### src/rtl/gpio_input_debounce.sv
// rtl/gpio_input_debounce.sv - button/switch synchroniser, debouncer, edge events and press interrupt
module gpio_input_debounce #(
    parameter int N_BTN           = 4,
    parameter int N_SW            = 4,
    parameter int SYNC_STAGES     = 2,
    parameter int DEBOUNCE_CYCLES = 1000000,
    parameter int CNT_W           = $clog2(DEBOUNCE_CYCLES)
) (
    input  logic             clk,
    input  logic             reset,
    input  logic [N_BTN-1:0] btn_raw,
    input  logic [N_SW-1:0]  sw_raw,
    output logic [N_BTN-1:0] btn_out,
    output logic [N_SW-1:0]  sw_out,
    output logic [N_BTN-1:0] btn_press,
    output logic [N_BTN-1:0] btn_release,
    output logic [N_SW-1:0]  sw_change,
    input  logic [N_BTN-1:0] irq_mask,
    input  logic [N_BTN-1:0] irq_clear,
    output logic [N_BTN-1:0] irq_status,
    output logic             irq
);

    localparam int N = N_BTN + N_SW;
    // Buttons idle high (released), switches idle low; buttons occupy the low bits.
    localparam logic [N-1:0]     RST_VAL = {{N_SW{1'b0}}, {N_BTN{1'b1}}};
    localparam logic [CNT_W-1:0] CNT_MAX = CNT_W'(DEBOUNCE_CYCLES - 1);

    logic [N-1:0]     sync_q [SYNC_STAGES];
    logic [N-1:0]     s;
    logic [N-1:0]     q;
    logic [N-1:0]     rise;
    logic [N-1:0]     fall;
    logic [CNT_W-1:0] cnt [N];

    always_ff @(posedge clk or posedge reset) begin
        if (reset) begin
            for (int k = 0; k < SYNC_STAGES; k++) sync_q[k] <= RST_VAL;
        end else begin
            sync_q[0] <= {sw_raw, btn_raw};
            for (int k = 1; k < SYNC_STAGES; k++) sync_q[k] <= sync_q[k-1];
        end
    end

    assign s = sync_q[SYNC_STAGES-1];

    // Any sample that agrees with the stable value restarts that bit's count.
    always_ff @(posedge clk or posedge reset) begin
        if (reset) begin
            q    <= RST_VAL;
            rise <= '0;
            fall <= '0;
            for (int i = 0; i < N; i++) cnt[i] <= '0;
        end else begin
            for (int i = 0; i < N; i++) begin
                rise[i] <= 1'b0;
                fall[i] <= 1'b0;
                if (s[i] == q[i]) begin
                    cnt[i] <= '0;
                end else if (cnt[i] == CNT_MAX) begin
                    cnt[i]  <= '0;
                    q[i]    <= s[i];
                    rise[i] <= s[i];
                    fall[i] <= ~s[i];
                end else begin
                    cnt[i] <= cnt[i] + 1'b1;
                end
            end
        end
    end

    assign btn_out     = q[N_BTN-1:0];
    assign sw_out      = q[N-1:N_BTN];
    assign btn_press   = fall[N_BTN-1:0];
    assign btn_release = rise[N_BTN-1:0];

    always_ff @(posedge clk or posedge reset) begin
        if (reset) begin
            sw_change  <= '0;
            irq_status <= '0;
            irq        <= 1'b0;
        end else begin
            sw_change  <= '0;
            for (int j = 0; j < N_SW; j++) begin
                if (s[N_BTN+j] != q[N_BTN+j] && cnt[N_BTN+j] == CNT_MAX) sw_change[j] <= 1'b1;
            end
            // A press arriving with a clear on the same edge keeps the flag set.
            irq_status <= (irq_status & ~irq_clear) | btn_press;
            irq        <= |(irq_status & irq_mask);
        end
    end

endmodule

### config.mk
export PLATFORM = asap7
export DESIGN_NAME = gpio_input_debounce
export DESIGN_NICKNAME = d
export VERILOG_FILES = /design/src/rtl/gpio_input_debounce.sv
export SDC_FILE = /design/constraint.sdc
export NUM_CORES = 1
export LEC_CHECK = 0
export ABC_AREA = 1
export BUFFER_PORTS_ARGS = -buffer_cell BUFx2_ASAP7_75t_R
export CAP_MARGIN = 20
export CORE_ASPECT_RATIO = 1.5
export CORE_MARGIN = 1
export CORE_UTILIZATION = 50
export CORNER = BC
export CTS_CLUSTER_SIZE = 10
export DETAILED_ROUTE_END_ITERATION = 6
export PLACE_DENSITY = 0.76
export SETUP_SLACK_MARGIN = 2.0
export SLEW_MARGIN = 25
export SYNTH_ARGS = -nofsm -noshare
export SYNTH_HDL_FRONTEND = slang
export SYNTH_SLANG_ARGS = --single-unit
### constraint.sdc
# times in ps, capacitances in fF
create_clock -name clk -period 930 [get_ports clk]
set_input_delay 46.5 -clock clk [delete_from_list [all_inputs] [get_ports clk]]
set_output_delay 46.5 -clock clk [all_outputs]
set_load 2 [all_outputs]
; ---- Word level (Yosys, flattened, before mapping)
; Index checks and enable logic that the tools add are counted.
[word_totals]
out_inout_bits = 25
regBits = 201
elab_cells = 116
[classes]
n_eq_ne = 20
bitwise_logic = 16
n_reduce_logical = 13
muxes = 36
add_sub_neg = 8
[ops]
columns = cell, count
row1 = 20-bit 2-to-1 mux, 16
row2 = "20-bit by 1-bit adder with 20-bit output, second input constant", 8
row3 = "20-bit equality test, second input constant", 8
row4 = 1-bit 2-to-1 mux, 20
row5 = 2-bit AND reduction, 8
row6 = 1-bit NOT, 12
row7 = 4-bit AND, 2
row8 = 1-bit equality test, 8
row9 = 1-bit logical AND, 4
row10 = 1-bit != test, 4
row11 = 4-bit NOT, 1
row12 = 4-bit OR, 1
row13 = 4-bit OR reduction, 1

; ---- Longest topological paths before layout
; Gate-level depths: netlist (run 1).
[logic_depth]
ltp_word = 3
mapped_depth = 9
depth_no_buf = 8

; ---- Least setup slack after synthesis (run 1)
; No wires, ideal clock.
[synth_path]
path_type = reg-to-reg
start = register cnt[120] in the netlist's numbering
end = register cnt[133] in the netlist's numbering
path_buffers = 0
path_slack_ps = 747.5
required_ps = 915.2
stages_incl_launch_ff = 7
setup_time_ps = 14.8
t_arrival_ps = 167.7
synth_period_minus_slack_ps = 182.5
path_cell_list = DFFASRHQNx1 NOR2x2 NAND2x2 NOR2x1 NAND2x1 XNOR2x2 NOR2x1
[synth_via]
elab_chain_len = 3
word_cells_on_any_way = 4
cone_classes = add/sub (1) / eq/ne (1) / mux (2)
[synth_lines]
columns = element, line_no
row1 = "start, declared", 34  ; logic [CNT_W-1:0] cnt [N];
row2 = "start signal, assigned by index", 66  ; cnt[i] <= cnt[i] + 1'b1;
row3 = 20-bit by 1-bit adder with 20-bit output / 20-bit equality test (equally long branches), "66, 60"
row4 = 20-bit 2-to-1 mux (*), 60  ; end else if (cnt[i] == CNT_MAX) begin
row5 = 20-bit 2-to-1 mux (*), 58  ; if (s[i] == q[i]) begin
; Mark *: on every way between the ends. The rest lies on a longest branch, timed or not.
; A chain may end at the register's enable or synchronous reset.

; ---- Final worst setup path (run 1)
[layout_path]
start = register sync_q, in the netlist s[0]
end = register cnt[156] in the netlist's numbering
[layout_via]
elab_chain_len = 2
[layout_lines]
columns = element, line_no
row1 = "start, declared", 29  ; logic [N-1:0] sync_q [SYNC_STAGES];
row2 = 1-bit equality test, 58
row3 = 20-bit 2-to-1 mux, 58
; No other way between the ends.

==> results of run 1 <==
==> power breakdown <==
group          internal (mW)  switching, mW
clock network          0.232          0.133
logic                 0.0118         0.0276
registers              0.193        0.00458
==> flip-flops by register name (all words and copies together) (netlist names) <==
name and cells:
fall 4, q 8, sw_change 4, s 8, irq_status 4, rise 4
cnt 160, irq 1, sync_q 8
==> path summary, 6_finish.rpt <==
check	start	slack, ps	end
max in group asynchronous	reset	802	cnt[34]$_DFF_PP0_
min in group clk	irq_clear[2]	6	irq_status[2]$_DFF_PP0_
setup reg to reg	s[0]$_DFF_PP1_	722	cnt[156]$_DFF_PP0_
hold reg to reg	sync_q[12]$_DFF_PP0_	30	s[4]$_DFF_PP0_
setup / recovery	s[0]$_DFF_PP1_	722	cnt[156]$_DFF_PP0_
hold / removal	reset	3	irq$_DFF_PP0_
==> Yosys cell counts (6+ instances only) <==
cell,n,area [um^2]
INVx1,231,10.1
NAND2x1,222,19.4
NOR2x1,207,18.1
DFFASRHQNx1,201,76.2
AND3x1,80,7.00
NAND3x1,71,11.4
OAI21x1,65,7.58
AOI21x1,61,7.12
NOR3x1,38,6.09
AO21x1,31,2.71
BUFx2,27,1.97
AND2x2,23,2.01
OA21x2,20,2.04
NOR2x2,18,2.62
NAND2x2,15,2.19
XOR2x2,13,2.08
OR2x2,10,0.875
OR3x1,6,0.525
==> critical path, stage by stage, from the launching register on <==
cell and delay [ps]:
DFFASRHQNx1 43, INVx1 15, NAND2x1 13, AND2x2 18
INVx1 32, OAI21x1 48, AOI21x1 19
==> cells by family after synthesis <==
logic type	count (synthesis)	synth area share [%]
AND/OR/NAND/NOR	700	39.1
AO/OA/AOI/OAI	179	10.8
other	1	0.0239
XOR/XNOR	17	1.49
buffers and inverters	268	7.02
flip-flops	201	41.6
==> stage by stage <==
| step | total power, mW | cells | utilization (%) | instance area, um^2 |
|---|---|---|---|---|
| finish | 0.602 | 1815 | 58.0 | 209 |
| floorplan | 0.231 | 1566 | - | 192 |
| global placement | 0.235 | 1750 | 54.8 | 198 |
| global route | 0.620 | 1815 | 58.0 | 209 |
| detailed placement | 0.237 | 1752 | 55.0 | 198 |
| CTS | 0.606 | 1813 | 57.9 | 209 |
==> cell type report <==
class,instances,area [um^2]
inverters,237,10.5
clock inverters,1,0.321
well taps,172,5.02
fillers,1861,152
repair buffers,81,6.72
flip-flops and latches,201,76.2
clock buffers,26,7.65
multi-input cells,896,94.1
tie cells,201,8.79
==> cell usage in the layout, fill, tap and decap left out <==
cell type,Yosys,routed
NAND3x1,71,71
INVx2,4,4
NOR3x1,38,38
TIEHIx1,1,201
DFFASRHQNx1,201,201
OR4x1,1,1
OR3x1,6,6
AND3x1,80,80
BUFx16f,0,25
AO21x1,31,31
BUFx2,27,78
AND3x4,2,2
INVx1,231,230
CKINVDCx5p33,0,1
OA21x2,20,20
AND4x2,1,1
NAND3x2,1,1
NOR2x1,207,207
XNOR2x2,4,4
NAND2x2,15,15
BUFx8,0,3
OAI21x1,65,65
OR2x4,1,1
INVx3,2,3
NOR2x2,18,18
AO221x1,1,1
AO22x1,1,1
NAND2x1,222,222
AND4x1,4,4
OR2x2,10,10
XOR2x2,13,13
BUFx6f,1,1
AOI21x1,61,61
AND2x2,23,23
==> metal layers <==
layer	track usage [%]	wire length (um)	part of all wire (%)	vias to the layer above
M7	0	0	0	-
M6	0	0	0	0
M5	1.69	60	2.0	0
M4	1.31	167	5.6	46
M3	19.6	1690	57	354
M2	17.2	1040	35	6492
M1	-	-	-	4570
==> repair_timing <==
action / 4_1_cts / 5_1_grt
hold endpoints to repair: 38 / 1
hold buffers: 34 / 1
setup buffers: 0 / 0
==> flow_summary.json, run 1 <==
{
  "outcome": "finished clean",
  "grt_overflow": 0,
  "critPathLaunchType": "flip-flop",
  "cts_resized": 0,
  "drc": 0,
  "numCtsBuffers": 24,
  "holdCritPathClass": "in2async",
  "criticalPathCategory": "reg2reg",
  "vdd_drop_max_uv": 1800,
  "final-setup-viol-count": 0,
  "fin_worst_skew_ps": 7.23,
  "grt_pass1_wl_um": 5100,
  "ys_seq_area_share_pct": 41.6,
  "async_flop_share_pct": 100,
  "syn_to_final_growth_pct": 14.3,
  "wirelength_um": 2970,
  "end_kind": "flip-flop",
  "grt_max_degree": 111,
  "fin_nets": 1660,
  "diodes": 0,
  "portBuffers": 42,
  "wl_per_cell_um": 1.63,
  "clock_path_buffers": 3,
  "finalHoldViolations": 0,
  "start_util_pct": 50.7,
  "tightest_slew_ps": 112,
  "fmax_ghz": 4.80,
  "ys_ff_latch": 201,
  "viasPerCell": 6.32,
  "gp_congestion": 0.560,
  "cts_root_buffer": "BUFx8",
  "post-route-period-util_pct": 22.4,
  "whs_ps": 2.72,
  "numClockSinks": 201,
  "reg2reg_depth": 6,
  "pre_cts_slack_ps": 725,
  "dieArea_um2": 449,
  "worst_ep_required_time_ps": 981,
  "slew_headroom_pct": 65.1,
  "avgSynthCellArea_um2": 0.134,
  "p_leak_nw": 94.6,
  "grt_usage_pct": 8.31,
  "finalMaxSlewViolations": 0,
  "ios": 43,
  "rsz0062_at_grt": "no",
  "synthFlopType": "DFFASRHQNx1",
  "rows": 86,
  "drive_above_1_share_pct": 13.6,
  "die_w_um": 17.6,
  "core-area_um2": 361,
  "htreeDepth": 1,
  "die_h_um": 25.4,
  "crit_fanout": 11,
  "synth_warnings": 1,
  "powerDensity_mw_per_mm2": 2880,
  "setup_slack_ps": 722,
  "fin_crit_ps": 208,
  "ys_types": 32,
  "cts_tree": "built",
  "vias": 11462,
  "setup_tns_ps": 0,
  "synth_cells": 1366,
  "clkTransAtPathRegs_ps": 8,
  "clkLatencyLatePin_ps": 70,
  "crit_arrival_ps": 259,
  "hpwl_um": 2220,
  "syn_area_um2": 183,
  "first_pass_iters": 4,
  "cap_violations": 0,
  "drt_iter0_markers": 177,
  "grt_pass1_vias": 11458,
  "antenna_left": 0
}
(Power assumes the default switching activity.)
==> inputs of run 2 (changes only) <==
- ABC_AREA: 1 -> 0
- clock period: 930 -> 210 ps (I/O delays scaled with it)
==> run 2 against run 1 <==
  * The flow now finishes with violations (negative setup slack)
  * Die area is 24% lower
  * Final area decreased by 17%
  * Register-to-register slack lost 720 ps
  * Critical endpoint is now cnt[54]$_DFF_PP0_
  * Largest power group unchanged
==> flow_summary.json, run 2 <==
{
  "finalMaxSlewViolations": 0,
  "die_h_um": 22.2,
  "rsz0062_at_grt": "yes",
  "synth_commonest_cells": "DFFASRHQNx1 (201), AND3x1 (129), NAND2x1 (104), INVx1 (70), OR3x1 (56)",
  "grt_usage_pct": 8.57,
  "syn_to_final_growth_pct": 27.3,
  "grt_pass1_vias": 9214,
  "synth_warnings": 1,
  "final-setup-viol-count": 1,
  "p_leak_nw": 87.9,
  "rows": 74,
  "ys_types": 31,
  "end_kind": "flip-flop",
  "yosys.area.top_type": "DFFASRHQNx1",
  "yosys.area_share.simple_pct": 31.7,
  "setup_tns_ps": -0.495,
  "wl_m2_um": 807,
  "cts_root_buffer": "BUFx4",
  "reg2reg_from": "cnt[44]$_DFF_PP0_",
  "grt_overflow": 0,
  "route.m3.wl_um": 1360,
  "post-synth-top-count-cell": "DFFASRHQNx1",
  "antenna_left": 0,
  "violations": "negative setup slack",
  "min_from": "irq_clear[1]",
  "crit_arrival_ps": 267,
  "synth_cells": 848,
  "drt_iter0_markers": 231,
  "synth_area_leaders": "DFFASRHQNx1 (56%), AND3x1 (8.3%), NAND2x1 (6.7%)",
  "outcome": "finished with violations",
  "syn_area_um2": 136,
  "crit_start": "cnt[44]$_DFF_PP0_",
  "numCtsBuffers": 24,
  "ys_ff_latch": 201,
  "cts_tree": "built",
  "setup_slack_ps": -0.495,
  "synth_compound_area_share_pct": 4.73,
  "cap_violations": 0,
  "vias": 9390,
  "synth.top_cell.area_share_pct": 56.1,
  "viasPerCell": 6.44,
  "clock_path_buffers": 3,
  "wl_per_cell_um": 1.64,
  "ios": 43,
  "avgSynthCellArea_um2": 0.160,
  "synthFlopType": "DFFASRHQNx1",
  "grt_max_degree": 45,
  "core-area_um2": 268,
  "clkLatencyLatePin_ps": 71,
  "gp_congestion": 0.552,
  "crit_fanout": 5,
  "grt_pass1_wl_um": 4030,
  "tightest_slew_ps": 114,
  "portBuffers": 42,
  "clkTransAtPathRegs_ps": 11,
  "whs_ps": 4.03,
  "dieArea_um2": 343,
  "fin_crit_ps": 210,
  "die_w_um": 15.5,
  "holdCritPathClass": "in2reg",
  "drive_above_1_share_pct": 31.5,
  "fmax_ghz": 4.75,
  "numClockSinks": 201,
  "diodes": 0,
  "worst_ep_required_time_ps": 267,
  "start_util_pct": 50.7,
  "synth_comb_area_leader": "simple AND/OR/NAND/NOR gates",
  "hpwl_um": 1660,
  "fin_worst_skew_ps": 5.19,
  "drc": 0,
  "top_register": "cnt",
  "largest_register_ffs": 160,
  "ys_seq_area_share_pct": 56.1,
  "slew_headroom_pct": 64.2,
  "pre_cts_slack_ps": -8.51,
  "synth_fa_ha_area_share_pct": 0,
  "wirelength_um": 2390,
  "vdd_drop_max_uv": 3730,
  "critPathLaunchType": "flip-flop",
  "async_flop_share_pct": 100,
  "synthXorXnorAreaFrac_pct": 4.14,
  "post-route-period-util_pct": 100,
  "finalHoldViolations": 0,
  "final_cell_mix": "DFFASRHQNx1 (201), TIEHIx1 (201), AND3x1 (129)",
  "htreeDepth": 1,
  "criticalPathCategory": "reg2reg",
  "wl_m4_um": 171,
  "powerDensity_mw_per_mm2": 12100,
  "fin_nets": 1326,
  "first_pass_iters": 4
}
run 2: cell families (layout without fill, tap and decap cells):
group / count (synthesis) / after routing
other cells: 1 / 201
flops: 201 / 201
buf+inv: 87 / 349
xor+xnor: 35 / 35
compound gates: 55 / 55
simple gates: 469 / 469
run 2: routing by layer:
layer	track usage [%]	vias up	share of wire, %
M1	-	3629	-
M2	17.5	5279	34
M3	20.4	428	57
M4	1.67	54	7.1
M5	1.80	0	2.3
M6	0	0	0
M7	0	-	0
run 2: cell type report:
class | instances | area (um^2)
inverter | 70 | 3.12
sequential | 201 | 76.2
clock inverter | 1 | 0.102
clock buffer | 27 | 4.40
tap | 148 | 4.32
timing repair buffer | 251 | 20.6
multi-input combinational | 559 | 55.3
tie | 201 | 8.79
fill | 1320 | 94.8
run 2: worst paths after layout:
| kind | endpoint | cells past startpoint | slack (ps) |
|---|---|---|---|
| max in group asynchronous | sync_q[9]$_DFF_PP1_ | 7 | 112 |
| hold reg to reg | s[1]$_DFF_PP1_ | 1 | 29 |
| setup reg to reg | cnt[54]$_DFF_PP0_ | 5 | -0.5 |
| setup / recovery | cnt[54]$_DFF_PP0_ | 5 | -0.5 |
| hold / removal | irq_status[1]$_DFF_PP0_ | 7 | 4 |
| min in group asynchronous | cnt[153]$_DFF_PP0_ | 7 | 15 |
run 2: power by group:
part / leakage, nW / switching, mW / internal [mW]
sequential: 20.5 / 0.0138 / 0.854
clock: 3.85 / 0.472 / 0.538
combinational: 63.6 / 0.123 / 0.0876
run 2: repair_timing:
action                     in CTS  in global routing
setup endpoints to repair      10                 14
resized for setup               0                  2
setup buffers                   5                  5
hold buffers                   81                  0
hold endpoints to repair      179                  0
pin swaps                       7                 14
run 2: metrics by stage:
step / util (%) / instances / instance area [um^2] / total power [mW]
after global placement: 60.3 / 1339 / 161 / 1.06
after floorplan: - / 1048 / 145 / 1.02
after CTS: 64.4 / 1453 / 172 / 2.10
after detailed placement: 60.3 / 1339 / 161 / 1.06
after global routing: 64.6 / 1458 / 173 / 2.16
final: 64.6 / 1458 / 173 / 2.09
run 2: worst max-delay path: stages (launching register included):
cell         delay, ps
DFFASRHQNx1         43
OR4x1               31
OR5x1               45
OR4x1               37
XOR2x2              27
AND2x2              14
==> inputs of run 3 (changes only) <==
- RECOVER_POWER: default -> 100
==> run 3 against run 2 <==
  * The run still ends with negative setup slack unresolved
  * First-iteration DRC count increased by 6.1%
  * Combinational power shrank 2%
  * Flip-flop and latch count unchanged
  * Global-route usage did not move
  * Core utilization decreased by 0.39 points
  * Die area stayed put
  * Non-clock buffer count stayed put
  * Clock power barely moved
  * Clock skew grew 0.10 ps
  * Largest cell class unchanged
  * Highest routed layer unchanged
==> flow_summary.json, run 3 (same netlist as run 2, synthesis figures left out) <==
{
  "outcome": "finished with violations",
  "violations": "negative setup slack",
  "vdd_drop_max_uv": 3830,
  "final_util_pct": 64.2,
  "die_w_um": 15.5,
  "wl_m4_um": 170,
  "n_fill_cell": 1343,
  "portBuffers": 42,
  "fmax_ghz": 4.76,
  "fin_area_um2": 172,
  "post-route-period-util_pct": 100,
  "gp_congestion": 0.552,
  "rows": 74,
  "dp.cells": 1339,
  "wirelength_um": 2400,
  "antenna_left": 0,
  "viasPerCell": 6.44,
  "p_leak_nw": 85.6,
  "finalHoldViolations": 0,
  "reg2reg_setup_slack_ps": -0.05,
  "diodes": 0,
  "route.m3.wl_um": 1360,
  "start_util_pct": 50.7,
  "min_from": "irq_clear[3]",
  "vias": 9394,
  "grt_usage_pct": 8.57,
  "numCtsBuffers": 24,
  "drc": 0,
  "switching_power_mw": 0.608,
  "holdPathEnd": "irq_status[3]$_DFF_PP0_",
  "fin_crit_ps": 210,
  "grt_pass1_vias": 9214,
  "reg2reg_from": "cnt[44]$_DFF_PP0_",
  "wl_per_cell_um": 1.64,
  "hpwl_um": 1660,
  "instances_no_fill": 1458,
  "largest_register_ffs": 160,
  "r2r_end": "cnt[54]$_DFF_PP0_",
  "clock_power_share_pct": 48.5,
  "fin_nets": 1326,
  "dieArea_um2": 343,
  "p_sw_share_pct": 29.2,
  "placed_area_um2": 161,
  "end_kind": "flip-flop",
  "worst_ep_required_time_ps": 267,
  "cap_violations": 0,
  "grt_max_degree": 45,
  "ios": 43,
  "clkLatencyLatePin_ps": 71,
  "clkTransAtPathRegs_ps": 11,
  "first_pass_iters": 4,
  "cts_tree": "built",
  "grt_overflow": 0,
  "ff_latch_area_um2": 76.2,
  "whs_ps": 4.22,
  "reg2reg_depth": 5,
  "holdCritPathClass": "in2reg",
  "powerDensity_mw_per_mm2": 12100,
  "crit_arrival_ps": 267,
  "clock_path_buffers": 3,
  "drive_above_1_share_pct": 31.4,
  "setup_tns_ps": -0.0548,
  "numClockSinks": 201,
  "criticalPathCategory": "reg2reg",
  "top_register": "cnt",
  "syn_to_final_growth_pct": 26.5,
  "finalMaxSlewViolations": 0,
  "final_cell_mix": "DFFASRHQNx1 (201), TIEHIx1 (201), BUFx2 (164)",
  "setup_slack_ps": -0.0548,
  "core-area_um2": 268,
  "grt_pass1_wl_um": 4030,
  "rsz0062_at_grt": "yes",
  "crit_start": "cnt[44]$_DFF_PP0_",
  "slew_headroom_pct": 57.2,
  "wl_m2_um": 811,
  "die_h_um": 22.2,
  "cts_root_buffer": "BUFx4",
  "tightest_slew_ps": 137,
  "htreeDepth": 1,
  "p_int_mw": 1.47,
  "comb_power_share_pct": 9.8,
  "multiInputGateArea_um2": 55.2,
  "crit_fanout": 5,
  "final-setup-viol-count": 1,
  "seq_power_share_pct": 41.7,
  "holdPathStages": 7,
  "critPathLaunchType": "flip-flop",
  "drt_iter0_markers": 245,
  "fin_worst_skew_ps": 5.30
}
-- run 3: stage by stage --
step	setup slack (ps)	power, mW
global route	-4.13	2.15
detailed placement	-8.51	1.06
CTS	-3.17	2.10
finish	-0.0548	2.08
floorplan	-24.2	1.02
global placement	-5.96	1.06
-- run 3: worst max-delay path by stage --
| stage | endpoint | slack [ps] |
|---|---|---|
| after floorplan | cnt[98]$_DFF_PP0_ | -24 |
| after global placement | cnt[79]$_DFF_PP0_ | -6 |
| after detailed placement | cnt[77]$_DFF_PP0_ | -9 |
| after CTS | cnt[39]$_DFF_PP0_ | -3 |
| after global routing | cnt[39]$_DFF_PP0_ | -4 |
| final | cnt[54]$_DFF_PP0_ | -0.05 |
-- run 3: cell type report --
class | count | area share [%]
Multi-Input combinational cell | 559 | 32.1
Timing Repair Buffer | 251 | 11.4
Clock buffer | 27 | 2.56
Tie cell | 201 | 5.12
Clock inverter | 1 | 0.0594
Tap cell | 148 | 2.51
Sequential cell | 201 | 44.4
Inverter | 70 | 1.79
-- run 3: critical path, cell delays in order, from the launching register on --
cell and delay, ps:
DFFASRHQNx1 43, OR4x1 31, OR5x1 44, OR4x1 37, XOR2x2 27, AND2x2 14
-- run 3: power groups by stage --
stage | Sequential [mW] | Clock, mW | Combinational [mW]
6_report | 0.868 | 1.01 | 0.205
5_1_grt | 0.868 | 1.07 | 0.216
4_1_cts | 0.868 | 1.02 | 0.207
3_5_place_dp | 0.888 | 0 | 0.173
3_3_place_gp | 0.887 | 0 | 0.172
2_1_floorplan | 0.896 | 0 | 0.121
-- run 3: what timing repair did --
item,4_1_cts,5_1_grt
setup buffers,5,5
pin swaps,7,14
setup endpoints to repair,10,14
hold endpoints to repair,179,0
hold buffers,81,0
resized for setup,0,2
-- run 3: routing by layer --
metal	track usage, %	vias up	part of all wire (%)
M1	-	3629	-
M5	1.80	0	2.3
M2	17.5	5279	34
M7	0	-	0
M6	0	0	0
M4	1.67	52	7.1
M3	20.4	434	57
